$ cat config.mk
export PLATFORM = ihp-sg13g2
export DESIGN_NAME = mem_stage
export DESIGN_NICKNAME = d
export VERILOG_FILES = /design/src/rtl/mem_stage.sv
export SDC_FILE = /design/constraint.sdc
export NUM_CORES = 1
export LEC_CHECK = 0
export BUFFER_PORTS_ARGS = -buffer_cell sg13g2_buf_1
export CAP_MARGIN = 20
export CORE_ASPECT_RATIO = 1.2
export CORE_MARGIN = 25
export CORE_UTILIZATION = 46
export DETAILED_ROUTE_END_ITERATION = 8
export PLACE_DENSITY_LB_ADDON = 0.08
export SYNTH_ARGS = -nofsm -noshare
export SYNTH_HDL_FRONTEND = slang
export SYNTH_SLANG_ARGS = --single-unit
$ cat constraint.sdc
create_clock -name CLK -period 1.3 [get_ports CLK]
set_input_delay 0.065 -clock CLK [delete_from_list [all_inputs] [get_ports CLK]]
set_output_delay 0.065 -clock CLK [all_outputs]
set_load 0.005 [all_outputs]
$ cat src/rtl/mem_stage.sv
// mem_stage: MIPS memory stage with a req/ack data port, big-endian sub-word alignment,
// pipeline freeze while an access is outstanding, and an access timeout.
module mem_stage #(
  parameter int TIMEOUT = 255
) (
  input  logic        CLK,
  input  logic        RESET,
  input  logic [31:0] aluResult1_EX,
  input  logic [31:0] readDataB1_EX,
  input  logic [31:0] Instr1_EX,
  input  logic [4:0]  writeRegister1_EX,
  input  logic        do_writeback1_EX,
  input  logic        MemRead1_EX,
  input  logic        MemWrite1_EX,
  input  logic        MemtoReg1_EX,
  output logic        dmem_req,
  output logic        dmem_we,
  output logic [31:0] dmem_addr,
  output logic [3:0]  dmem_be,
  output logic [31:0] dmem_wdata,
  input  logic [31:0] dmem_rdata,
  input  logic        dmem_ack,
  output logic        FREEZE,
  output logic [31:0] Data1_MEM,
  output logic [4:0]  writeRegister1_MEM,
  output logic        do_writeback1_MEM,
  output logic [31:0] Data1_PR,
  output logic [4:0]  writeRegister1_PR,
  output logic        do_writeback1_PR,
  output logic        mem_err
);
  typedef enum logic [1:0] {S_IDLE, S_WAIT, S_DONE} state_t;
  localparam logic [7:0] TLIM = 8'(TIMEOUT - 1);
  state_t      state_q, state_d;
  logic [7:0]  cnt_q, cnt_d;
  logic        req_q, req_d, we_q, we_d, tout_q, tout_d, err_q, err_d, wb_q, wb_d;
  logic [31:0] addr_q, addr_d, wdata_q, wdata_d, ld_q, ld_d, data_q, data_d;
  logic [3:0]  be_q, be_d;
  logic [4:0]  wr_q, wr_d;
  logic [5:0]  op;
  logic [1:0]  a;
  logic        is_byte, is_half, is_signed, is_load, mem_op, misal;
  logic [7:0]  lane_b;
  logic [15:0] lane_h;
  logic [31:0] ld_align;
  logic        unused;
  assign unused    = ^Instr1_EX[25:0];
  assign op        = Instr1_EX[31:26];
  assign a         = aluResult1_EX[1:0];
  assign is_byte   = op inside {6'h20, 6'h24, 6'h28};
  assign is_half   = op inside {6'h21, 6'h25, 6'h29};
  assign is_signed = op inside {6'h20, 6'h21};
  assign is_load   = MemRead1_EX & ~MemWrite1_EX;
  assign mem_op    = MemRead1_EX | MemWrite1_EX;
  assign misal     = is_half ? a[0] : (!is_byte && a != 2'b00);
  // big-endian: lane 0 is the most significant byte
  assign lane_b    = 8'(dmem_rdata >> {~a, 3'b000});
  assign lane_h    = a[1] ? dmem_rdata[15:0] : dmem_rdata[31:16];
  assign ld_align  = is_byte ? {{24{is_signed & lane_b[7]}}, lane_b} :
                     is_half ? {{16{is_signed & lane_h[15]}}, lane_h} : dmem_rdata;
  assign FREEZE             = (state_q == S_WAIT) || (state_q == S_IDLE && mem_op && !misal);
  assign Data1_MEM          = aluResult1_EX;
  assign writeRegister1_MEM = writeRegister1_EX;
  assign do_writeback1_MEM  = do_writeback1_EX & ~MemRead1_EX;
  assign dmem_req   = req_q;
  assign dmem_we    = we_q;
  assign dmem_addr  = addr_q;
  assign dmem_be    = be_q;
  assign dmem_wdata = wdata_q;
  assign Data1_PR          = data_q;
  assign writeRegister1_PR = wr_q;
  assign do_writeback1_PR  = wb_q;
  assign mem_err           = err_q;
  always_comb begin
    state_d = state_q;
    cnt_d   = '0;
    req_d   = req_q;
    we_d    = we_q;
    addr_d  = addr_q;
    be_d    = be_q;
    wdata_d = wdata_q;
    ld_d    = ld_q;
    tout_d  = tout_q;
    err_d   = 1'b0;
    data_d  = data_q;
    wr_d    = wr_q;
    wb_d    = wb_q;
    case (state_q)
      S_IDLE: begin
        data_d = aluResult1_EX;
        wr_d   = writeRegister1_EX;
        wb_d   = do_writeback1_EX & ~mem_op;
        err_d  = mem_op & misal;
        if (mem_op && !misal) begin
          state_d = S_WAIT;
          req_d   = 1'b1;
          we_d    = MemWrite1_EX;
          addr_d  = {aluResult1_EX[31:2], 2'b00};
          be_d    = is_byte ? 4'b1000 >> a : is_half ? (a[1] ? 4'b0011 : 4'b1100) : 4'b1111;
          wdata_d = is_byte ? {4{readDataB1_EX[7:0]}} :
                    is_half ? {2{readDataB1_EX[15:0]}} : readDataB1_EX;
          tout_d  = 1'b0;
        end
      end
      S_WAIT: begin
        cnt_d = cnt_q + 8'd1;
        // ack takes priority over a coincident timeout
        if (dmem_ack) begin
          state_d = S_DONE;
          req_d   = 1'b0;
          we_d    = 1'b0;
          ld_d    = ld_align;
        end else if (cnt_q == TLIM) begin
          state_d = S_DONE;
          req_d   = 1'b0;
          we_d    = 1'b0;
          tout_d  = 1'b1;
          err_d   = 1'b1;
        end
      end
      default: begin
        state_d = S_IDLE;
        data_d  = (is_load && MemtoReg1_EX && !tout_q) ? ld_q : aluResult1_EX;
        wr_d    = writeRegister1_EX;
        wb_d    = do_writeback1_EX & ~MemWrite1_EX & ~tout_q;
        tout_d  = 1'b0;
      end
    endcase
  end
  always_ff @(posedge CLK or negedge RESET) begin
    if (!RESET) begin
      state_q <= S_IDLE;
      cnt_q   <= '0;
      req_q   <= 1'b0;
      we_q    <= 1'b0;
      addr_q  <= '0;
      be_q    <= '0;
      wdata_q <= '0;
      ld_q    <= '0;
      tout_q  <= 1'b0;
      err_q   <= 1'b0;
      data_q  <= '0;
      wr_q    <= '0;
      wb_q    <= 1'b0;
    end else begin
      state_q <= state_d;
      cnt_q   <= cnt_d;
      req_q   <= req_d;
      we_q    <= we_d;
      addr_q  <= addr_d;
      be_q    <= be_d;
      wdata_q <= wdata_d;
      ld_q    <= ld_d;
      tout_q  <= tout_d;
      err_q   <= err_d;
      data_q  <= data_d;
      wr_q    <= wr_d;
      wb_q    <= wb_d;
    end
  end
endmodule

* Word-level counts from Yosys, hierarchy flattened
Index checks and enable logic that the tools add are counted.
** Cells by class
- Shifts and indexed selects :: 2
- Bitwise logic cells :: 14
- Multiplexer cells :: 30
- Equal/unequal tests :: 12
- Add/sub/neg operators :: 1
- Reductions and logical operators :: 21
** Operator list (count)
- $mux 32 :: 5
- $pmux 32 s2 :: 1
- $eq 6x6->1 const B :: 6
- $shr 32x5->8 :: 1
- $mux 16 :: 1
- $mux 4 :: 3
- $mux 1 :: 10
- $pmux 1 s2 :: 5
- $add 8x1->8 const B :: 1
- $and 1x1->1 :: 8
- $eq 8x8->1 const B :: 1
- $mux 8 :: 1
- $logic_and 1x1->1 :: 6
- $mux 2 :: 3
- $reduce_and 2->1 :: 3
- $reduce_and 3->1 :: 2
- $reduce_bool 2->1 :: 3
- $reduce_bool 3->1 :: 2
- $ne 2x1->1 const B :: 2
- $not 1->1 :: 4
- $pmux 2 s2 :: 1
- $shr 4x2->4 const A :: 1
- $logic_not 1->1 :: 3
- $ne 3x2->1 const B :: 1
- other kinds (6) :: 6
** Storage, ports and cells
- Register bits :: 150
- Word-level logic and storage cells :: 93

* Longest topological paths before layout
Gate-level depths: netlist (run 1).
- Depth in word-level cells :: 9
- Gate-level depth with buffers :: 9

* Worst setup path after synthesis (run 1)
No wires, ideal clock.
- Kind :: flip-flop to flip-flop
- Start point :: register state_q[0]
- End point :: register ld_q[16]
- Clock period less this slack :: 1.113 ns
- Library setup time :: 0.120 ns
- Cell stages (with the launch flop) :: 10
- Arrival :: 0.993 ns
- Path buffers :: 4
- Data required time :: 1.180 ns
- Setup slack :: 0.187 ns
- Cell sequence :: dfrbpq_1 -> buf_4 -> nor2b_1 -> buf_2 -> nand2_1 -> buf_4 -> nor4_1 -> nand2_2 -> buf_4 -> nand3_1
** On the way
- Cells in the longest elaborated chain, start to end :: 2
** Ends and longest elaborated chain
- from (decl) :: line 34 : state_t state_q, state_d;
- from (signal assigned) :: line 146 : state_q <= state_d;
- $eq 2x1->1 :: line 88 : case (state_q)
- $reduce_and 2->1 (no source line)
- to (signal assigned) :: line 153 : ld_q <= ld_d;
- to (decl) :: line 37 : logic [31:0] addr_q, addr_d, wdata_q, wdata_d, ld_q, ld_d, data_q, data_d;
Every way passes these cells.
A chain may end at the register's enable or synchronous reset.

* Worst setup path in the final report (run 1)
- Start point :: register state_q[0]
- End point :: output port FREEZE
** On the way
- Cells in the longest elaborated chain, start to end :: 4
- Elaborated cells on any way between the ends :: 5
- Classes of those cells :: eq/ne (1); reduce/logical (4)
** Ends and longest elaborated chain
- $logic_not 2->1 :: line 61 : assign FREEZE = (state_q == S_WAIT) || (state_q == S_IDLE && mem_op && !misal);
- $logic_and 1x1->1 (2 in a row) :: line 61
- $logic_or 1x1->1 (*) :: line 61
- to (decl) :: line 23 : output logic FREEZE,
Mark *: on every way between the ends. The rest lies on a longest branch, timed or not.

==> impl_metrics.toml, run 1 <==
[run_status]
status = "finished, violations left"
violations = "max-fanout violations"

[yosys]
syn-cell-area_mm2 = 0.0137
syn_avg_cell_area_um2 = 18.6
synth-seq-cells = 150
yosysWarnings = 1
syn_inst = 737
ys_types = 30
ys_seq_area_share_pct = 53.6

[die]
die-height_um = 239
rows = 49
tap-cell-count = 0
ios = 288
coreArea_mm2 = 0.0291
start_util_pct = 47.2
die_width_um = 208
die-area_mm2 = 0.0496

[critical_path]
critPathTopFamily = "simple AND/OR/NAND/NOR gates"
cp.arrival_ns = 1.15
crit_path_start_kind = "flop"
critical_path_class = "reg -> out"
slowest_stage = "dfrbpq_2"
path_cells = "nor2_2 -> nand2b_1 -> nand2b_2 -> buf_8 -> buf_4 -> nand2_1 -> buf_2"
required_ns = 1.24
crit_buf_inv = 3
cpPeakStageDelay_ns = 0.20
cp_max_fo = 6
end_kind = "output pin"

[pwr]
vdd_ir_drop_max_v = 0.0138
power.total_w = 0.0161
p_leak_nw = 791
powerDensity_mw_per_mm2 = 851

[clock_tree]
clock-sinks = 150
htreeDepth = 5
root_buffer = "buf_8"
cts_buffers = 49
cts_tree = "done"
ctsLongestPathBuffers = 3
clk_pin_slew_ns = 0.03
clk_latency_ns = 0.37

[place]
dpl_cell_area_mm2 = 0.0157
routabilityCongestion = 0.615
port_buffers = 259
dpl.hpwl_um = 28700

[routing]
wl_metal4_um = 1330
drt_iter0_markers = 424
drt-total-wl_um = 36700
routed-wl-metal3_um = 16500
wirelength_metal2_um = 18900
ant_nets = 0
dr.pass1.iters = 4
wire_per_inst_um = 31.0
vias = 6985
drc = 0
vias_per_cell = 5.91

[layout]
diodes = 0
final_util_pct = 65.0
fillers = 1405
final_area_mm2 = 0.0189
drive_above_1_share_pct = 7.28
nets = 1314
syn_to_final_growth_pct = 37.8

[sta]
hold_viol_final = 0
period_share_pct = 93.3
setup_tns_ns = 0
relSlewSlack_pct = 86.2
clock.fmax_mhz = 825
period_minus_slack_ns = 1.21
drv_fanout = 1
setup_violations = 0
worst_pin_slew_ns = 0.346
holdWs_ns = 0.0362
fin_skew_ns = 0.00598
finalMaxSlewViolations = 0

[global_routing]
track_usage_pct = 9.79
first_global_vias = 7252
grt_pass1_wl_um = 54500
grt.overflow.total = 0
grt_max_degree = 17
antenna_found_initial = 0

[run]
maxCapViolations = 0

[worst_hold_path]
hold_path.class = "in -> reg"
-- Yosys cell counts --
cell | count | area share, %
nand3_1 | 39 | 2.6
and2_1 | 5 | 0.33
nand4_1 | 3 | 0.24
nor2_2 | 1 | 0.079
dfrbpq_1 | 150 | 54
tielo | 1 | 0.053
a22oi_1 | 17 | 1.3
o21ai_1 | 59 | 3.9
nor2b_1 | 42 | 2.8
nand2b_1 | 6 | 0.40
buf_4 | 7 | 0.74
nand2_2 | 1 | 0.079
a21o_1 | 3 | 0.28
buf_16 | 5 | 1.7
nor2_1 | 26 | 1.4
inv_1 | 23 | 0.91
buf_2 | 9 | 0.60
nand3b_1 | 2 | 0.19
xor2_1 | 2 | 0.21
xnor2_1 | 5 | 0.53
mux2_1 | 97 | 13
nand2_1 | 90 | 4.8
mux4_1 | 7 | 1.9
nor3_1 | 1 | 0.066
or2_1 | 2 | 0.13
buf_1 | 73 | 3.9
a21oi_1 | 45 | 3.0
and3_1 | 1 | 0.093
nor4_1 | 5 | 0.40
a221oi_1 | 10 | 1.1
-- metal layers --
metal,up-vias,track usage (%),part of all wire (%)
Metal1,3536,-,-
Metal2,3265,24.1,51
Metal3,180,15.4,45
Metal4,4,0.419,3.6
Metal5,-,0,0.025
-- registers in the layout (all words and copies together) (netlist names), 2 cells and up --
signal and count:
writeRegister1_PR 5, ld_q 32, state_q 2, cnt_q 8
dmem_wdata 32, dmem_be 4, dmem_addr 30, Data1_PR 32
-- layout by cell type, fill, tap and decap left out, drive strengths merged --
master,Yosys,layout
nor4,5,5
a221oi,10,10
o21ai,59,59
nand2,91,91
and3,1,1
inv,23,33
nand3,39,39
mux2,97,97
nand4,3,3
xnor2,5,5
nand3b,2,2
or2,2,2
buf,94,432
a22oi,17,17
and2,5,5
tielo,1,2
dlygate4sd3,0,96
dfrbpq,150,150
nor3,1,1
xor2,2,2
mux4,7,7
a21o,3,3
nor2,27,27
nand2b,6,6
nor2b,42,42
a21oi,45,45
-- power by group --
part / internal, W / switching [W] / total (W)
sequential: 0.00794 / 0.000470 / 0.00840
combinational: 0.00129 / 0.00110 / 0.00240
clock: 0.00367 / 0.00160 / 0.00527
total: 0.0129 / 0.00318 / 0.0161
-- logic make-up (layout without fill, tap and decap cells) --
logic type / count (synthesis) / after routing / share of synthesized area (%)
muxes: 104 / 104 / 14.8
buffers and inverters: 117 / 561 / 7.77
other: 1 / 2 / 0.0529
and+or+nand+nor: 224 / 224 / 13.5
DFF: 150 / 150 / 53.6
xor gates and xnor gates: 7 / 7 / 0.741
AOI/OAI and AO/OA: 134 / 134 / 9.56
-- path summary, 6_finish.rpt --
check,startpoint,slack [ns],depth (start not counted),to
setup / recovery,state_q[0],0.09,7,FREEZE
hold / removal,dmem_rdata[5],0.04,4,ld_q[5]
setup reg to reg,state_q[0],0.10,6,ld_q[8]
hold reg to reg,state_q[1],0.28,1,tout_q
max in group asynchronous,RESET,0.75,3,dmem_addr[8]
min in group asynchronous,RESET,0.21,2,dmem_wdata[23]
-- layout make-up --
cell class,count,area [um^2],area share (%)
flip-flops and latches,150,7350,38.9
multi-input cells,469,5300,28.1
repair buffers,479,4540,24.0
clock buffers,49,1500,7.96
inverters,23,125,0.663
clock inverters,10,54.4,0.288
tie cells,2,14.5,0.0768
-- stage by stage --
step / setup slack, ns / std cells
floorplan: 0.187 / 738
global placement: 0.0431 / 1021
detailed placement: -0.0130 / 1021
CTS: 0.00470 / 1179
global route: -0.0119 / 1182
finish: 0.0876 / 1182
-- what timing repair did --
item                                    in CTS  in global routing
gates resized for setup                      3                  7
pin swaps                                    0                  0
endpoints found under the setup margin       1                 42
setup buffers                                3                  3
gates cloned                                 0                  0
hold buffers                                96                  0
hold endpoints to repair                   126                  0
-- worst register-to-register path: stages (launching register included) --
cell and delay (ns):
dfrbpq_2 0.20, nor2b_1 0.21, nand2_1 0.11, buf_1 0.15
a21oi_1 0.10, buf_1 0.20, a22oi_1 0.11
Power figures use the tool's default switching activity.
==> run 2, diff against run 1 <==
- MAX_ROUTING_LAYER: not set -> Metal4
==> run 2 against run 1 <==
The run still ends with max-fanout violations unresolved; via count shrank 0.20%; critical path depth increased by 2; clock power hardly changed; combinational power grew 2%; clock-buffer cell count is the same; fmax is 3.4% lower; critical path type is now in -> reg; largest cell class unchanged; largest power group unchanged; highest routed layer is now Metal4.
==> impl_metrics.toml, run 2 (synthesis results as in run 1) <==
[global_routing]
first_global_vias = 7283
antenna_found_initial = 0
grt.overflow.total = 0
grt_pass1_wl_um = 54600
grt_max_degree = 17
track_usage_pct = 13.5

[critical_path]
cp.arrival_ns = 1.51
end_kind = "flop"
critical_path_class = "in -> reg"
required_ns = 1.56
cp_max_fo = 8
crit_path_start_kind = "input pin"

[routing]
dr.pass1.iters = 6
drc = 0
vias = 6971
wire_per_inst_um = 31.2
drt_iter0_markers = 459
vias_per_cell = 5.88
drt-total-wl_um = 37000
ant_nets = 0

[die]
die-height_um = 239
coreArea_mm2 = 0.0291
die_width_um = 208
start_util_pct = 47.2
ios = 288
tap-cell-count = 0
die-area_mm2 = 0.0496
rows = 49

[clock_tree]
cts_tree = "done"
clock-sinks = 150
clk_latency_ns = 0.39
ctsLongestPathBuffers = 3
clk_pin_slew_ns = 0.03
cts_buffers = 49
htreeDepth = 5
root_buffer = "buf_8"

[run_status]
violations = "max-fanout violations"
status = "finished, violations left"

[worst_hold_path]
hold_path.class = "in -> reg"

[layout]
drive_above_1_share_pct = 7.67
syn_to_final_growth_pct = 39.2
layout_common_cells = "buf_1, dfrbpq_1, mux2_1, dlygate4sd3_1, nand2_1"
nets = 1318
diodes = 0
instances_no_fill = 1186
final_common_cell = "buf_1"
fillers = 1391
final_util_pct = 65.6

[pwr]
vdd_ir_drop_max_v = 0.0138
p_leak_nw = 785
powerDensity_mw_per_mm2 = 845

[sta]
holdWs_ns = 0.0298
period_share_pct = 96.5
worst_slack_ns = 0.0451
clock.fmax_mhz = 797
worst_pin_slew_ns = 0.349
relSlewSlack_pct = 86.1
finalMaxSlewViolations = 0
hold_viol_final = 0
fin_skew_ns = 0.0341
period_minus_slack_ns = 1.25
rsz0062_at_grt = "true"
drv_fanout = 1
setup_violations = 0

[place]
port_buffers = 259
place_inst = 1021
routabilityCongestion = 0.755
pre_cts_slack_ns = -0.0130
dpl.hpwl_um = 28700

[run]
maxCapViolations = 0
run 2: changes by cell type in the layout (fill, tap and decap cells not counted), sizes merged:
cell         delta
dlygate4sd3     +1
buf             +3
run 2: final timing paths:
path | start | endpoint | slack [ns] | cells past startpoint
worst max-delay path | MemWrite1_EX | dmem_addr[12] | 0.05 | 9
worst min-delay path | dmem_rdata[6] | ld_q[6] | 0.03 | 4
worst max register to register | state_q[1] | dmem_addr[29] | 0.09 | 7
worst min register to register | state_q[1] | tout_q | 0.27 | 1
max in group asynchronous | RESET | dmem_addr[8] | 0.76 | 3
min in group asynchronous | RESET | dmem_wdata[23] | 0.22 | 2
run 2: worst max-delay path: stages:
cell           delay, ns
dlygate4sd3_1       0.36
buf_1               0.11
nor2_1              0.10
nand2b_1            0.10
nand2b_2            0.10
buf_8               0.08
buf_1               0.21
buf_4               0.21
mux2_1              0.17
run 2: layout make-up:
type	count	area [um^2]	share of cell area (%)
multi-input combinational	469	5310	27.8
inverter	23	125	0.656
sequential	150	7350	38.5
clock buffer	49	1500	7.88
timing repair buffer	483	4730	24.8
tie	2	14.5	0.0761
clock inverter	10	54.4	0.285
run 2: routing by layer:
metal | share of wire [%] | routed length (um) | global-route usage [%] | vias to the layer above
Metal1 | - | - | - | 3541
Metal4 | 3.4 | 1240 | 0.419 | 0
Metal5 | 0 | 0 | - | -
Metal2 | 52 | 19300 | 24.2 | 3253
Metal3 | 45 | 16500 | 15.4 | 177
run 2: stage by stage:
step | cell area [um^2] | power [W] | setup TNS [ns]
after floorplan | 13700 | 0.00950 | 0
after global placement | 15700 | 0.0106 | 0
after detailed placement | 15700 | 0.0107 | -0.0150
after CTS | 18800 | 0.0161 | 0
after global routing | 19100 | 0.0168 | -0.600
final | 19100 | 0.0161 | 0
run 2: repair_timing:
| item | in CTS | in global routing |
|---|---|---|
| hold endpoints to repair | 126 | 3 |
| setup endpoints to repair | 1 | 89 |
| hold buffers | 96 | 1 |
| resized for setup | 3 | 26 |
| cloned | 0 | 0 |
| setup buffers | 3 | 6 |
| pin swaps | 0 | 1 |
run 2: report_power, final:
part           internal, W  switching (W)
sequential         0.00794       0.000471
clock              0.00367        0.00161
combinational      0.00134        0.00112
total               0.0129        0.00319
==> run 3, diff against run 2 <==
- ABC_AREA: not set -> 1
- SLEW_MARGIN: not set -> 0
==> run 3 against run 2 <==
The run still ends with max-fanout violations unresolved; global-route usage fell by 0.32 points; first-iteration DRC count shrank 1.3%; register-to-register slack got worse by 0.02 ns; worst setup slack gained 0.014 ns; clock skew decreased by 0.031 ns; hold slack got worse by 0.018 ns; synthesized cell count is 26% higher; critical path depth shrank 1; clock-buffer cell count unchanged; highest routed layer unchanged.
==> impl_metrics.toml, run 3 <==
[routing]
vias = 7460
drt_iter0_markers = 453
drc = 0
vias_per_cell = 5.39
dr.pass1.iters = 5
ant_nets = 0
wire_per_inst_um = 26.4
drt-total-wl_um = 36500

[yosys]
synth_compound_area_share_pct = 14.8
synth-main-ff-cell = "dfrbpq_1"
synth_comb_area_leader = "simple AND/OR/NAND/NOR gates"
synth_common_cells = "nand2_1, dfrbpq_1, inv_1"
syn_inst = 929
ys_seq_area_share_pct = 52.8
synthMostInstantiatedCell = "nand2_1"
syn_avg_cell_area_um2 = 15.0
yosys-mux-area-fraction_pct = 0.652
synth_top_cell_by_area = "dfrbpq_1"
synthSimpleGateAreaFrac_pct = 20.0
syn-cell-area_mm2 = 0.0139
yosys.area.top_type_share_pct = 52.8
yosysWarnings = 1
synth_area_leaders = "dfrbpq_1, nand2_1, a21oi_1"
ys_types = 31
synth-seq-cells = 150
synth_xor_area_share_pct = 0

[run]
maxCapViolations = 0

[die]
ios = 288
coreArea_mm2 = 0.0298
die-height_um = 241
start_util_pct = 46.6
rows = 50
die-area_mm2 = 0.0502
die_width_um = 209
tap-cell-count = 0

[critical_path]
crit_buf_inv = 4
critical_path_class = "reg -> out"
critPathTopFamily = "buffers and inverters"
cp_max_fo = 2
crit_path_start_kind = "flop"
required_ns = 1.24
slowest_stage = "dfrbpq_2"
end_kind = "output pin"
r2r_slack_ns = 0.07
cpPeakStageDelay_ns = 0.19
cp.arrival_ns = 1.18
path_cells = "nor2_2 -> inv_2 -> a21oi_2 -> nand3_1 -> buf_8 -> buf_16 -> nand2_2 -> buf_2"

[global_routing]
track_usage_pct = 13.2
first_global_vias = 7625
grt_pass1_wl_um = 53800
grt_max_degree = 17
antenna_found_initial = 0
grt.overflow.total = 0

[sta]
period_minus_slack_ns = 1.24
hold_viol_final = 0
setup_violations = 0
relSlewSlack_pct = 87.9
clock.fmax_mhz = 806
rsz0062_at_grt = "true"
period_share_pct = 95.4
drv_fanout = 1
finalMaxSlewViolations = 0
fin_skew_ns = 0.00323
setup_tns_ns = 0
worst_pin_slew_ns = 0.305

[place]
routabilityCongestion = 0.694
dpl_cell_area_mm2 = 0.0160
port_buffers = 259
dpl.hpwl_um = 29000

[pwr]
switchingPower_w = 0.00351
power.total_w = 0.0167
intPower_w = 0.0132
vdd_ir_drop_max_v = 0.0191
p_leak_nw = 810
clockPowerShare_pct = 31.5
combPwrFrac_pct = 16.2
pwr-share-seq_pct = 52.3
swShare_pct = 21.1
powerDensity_mw_per_mm2 = 867

[clock_tree]
clk_pin_slew_ns = 0.02
htreeDepth = 5
cts_buffers = 49
clock-sinks = 150
ctsLongestPathBuffers = 3
cts_tree = "done"
clk_latency_ns = 0.37
root_buffer = "buf_8"

[run_status]
violations = "max-fanout violations"
status = "finished, violations left"

[layout]
layout_common_cells = "buf_1, nand2_1, dfrbpq_1"
syn_to_final_growth_pct = 38.3
final_area_mm2 = 0.0192
diodes = 0
nets = 1517
final_util_pct = 64.5
final_common_cell = "buf_1"
drive_above_1_share_pct = 8.88

[worst_hold_path]
hold_path.class = "in -> reg"
[run 3: cell types whose count changed after synthesis, moves of 17 or more]
cell	delta
nor2b_1	-32
nor2_1	+69
inv_1	+80
buf_1	-17
mux2_1	-92
a21oi_1	+55
nand2_1	+99
[run 3: worst paths after layout]
kind	start	endpoint	cells past startpoint
setup / recovery	state_q[0]	FREEZE	8
hold / removal	dmem_rdata[28]	ld_q[28]	3
setup reg to reg	state_q[0]	dmem_addr[10]	9
hold reg to reg	dmem_addr[11]	dmem_addr[11]	2
max in group asynchronous	RESET	dmem_addr[3]	4
min in group asynchronous	RESET	dmem_wdata[1]	1
[run 3: routing by layer]
layer	up-vias	share of wire (%)	routed length, um	global-route usage, %
Metal5	-	0	0	-
Metal4	0	2.6	953	0
Metal3	141	44	16200	15.3
Metal2	3345	53	19400	23.8
Metal1	3974	-	-	-
[run 3: stage by stage]
step | cells | hold slack, ns | worst slack, ns
6_report | 1385 | 0.0116 | 0.0592
5_1_grt | 1385 | 0.000667 | -0.0398
4_1_cts | 1384 | 0.000420 | -0.00571
3_5_place_dp | 1226 | 0.247 | 0.101
3_3_place_gp | 1226 | 0.241 | 0.111
2_1_floorplan | 930 | 0.155 | 0.327
[run 3: kinds of logic (layout without fill, tap and decap cells)]
| group | Yosys count | after routing |
|---|---|---|
| other | 1 | 2 |
| AND/OR/NAND/NOR | 358 | 358 |
| flip-flops | 150 | 150 |
| buffers and inverters | 200 | 655 |
| AO/OA/AOI/OAI | 215 | 215 |
| multiplexers | 5 | 5 |
[run 3: timing repair]
item / 4_1_cts / 5_1_grt
setup buffers: 6 / 2
pin swaps: 3 / 5
hold endpoints to repair: 129 / 1
hold buffers: 93 / 1
gates resized for setup: 8 / 11
setup endpoints to repair: 1 / 54
[run 3: worst reg2reg max path, stage by stage, from the launching register on]
cell and delay (ns):
dfrbpq_2 0.19, nor2_2 0.07, inv_2 0.03, a21oi_2 0.07
nand3_1 0.15, buf_8 0.12, buf_1 0.16, buf_8 0.13
buf_4 0.09, o21ai_1 0.09
[run 3: layout make-up]
cell class,count,area [um^2]
fill,1527,10600
sequential,150,7350
multi-input combinational,578,4950
timing repair buffer,487,4750
clock buffer,49,1500
inverter,109,624
clock inverter,10,54.4
tie,2,14.5
[run 3: power groups by stage]
stage	combinational, W	clock (W)	sequential [W]
6_report	0.00270	0.00525	0.00873
2_1_floorplan	0.00125	0	0.00870
3_3_place_gp	0.00249	0	0.00875
5_1_grt	0.00308	0.00552	0.00885
4_1_cts	0.00273	0.00531	0.00873
3_5_place_dp	0.00252	0	0.00875
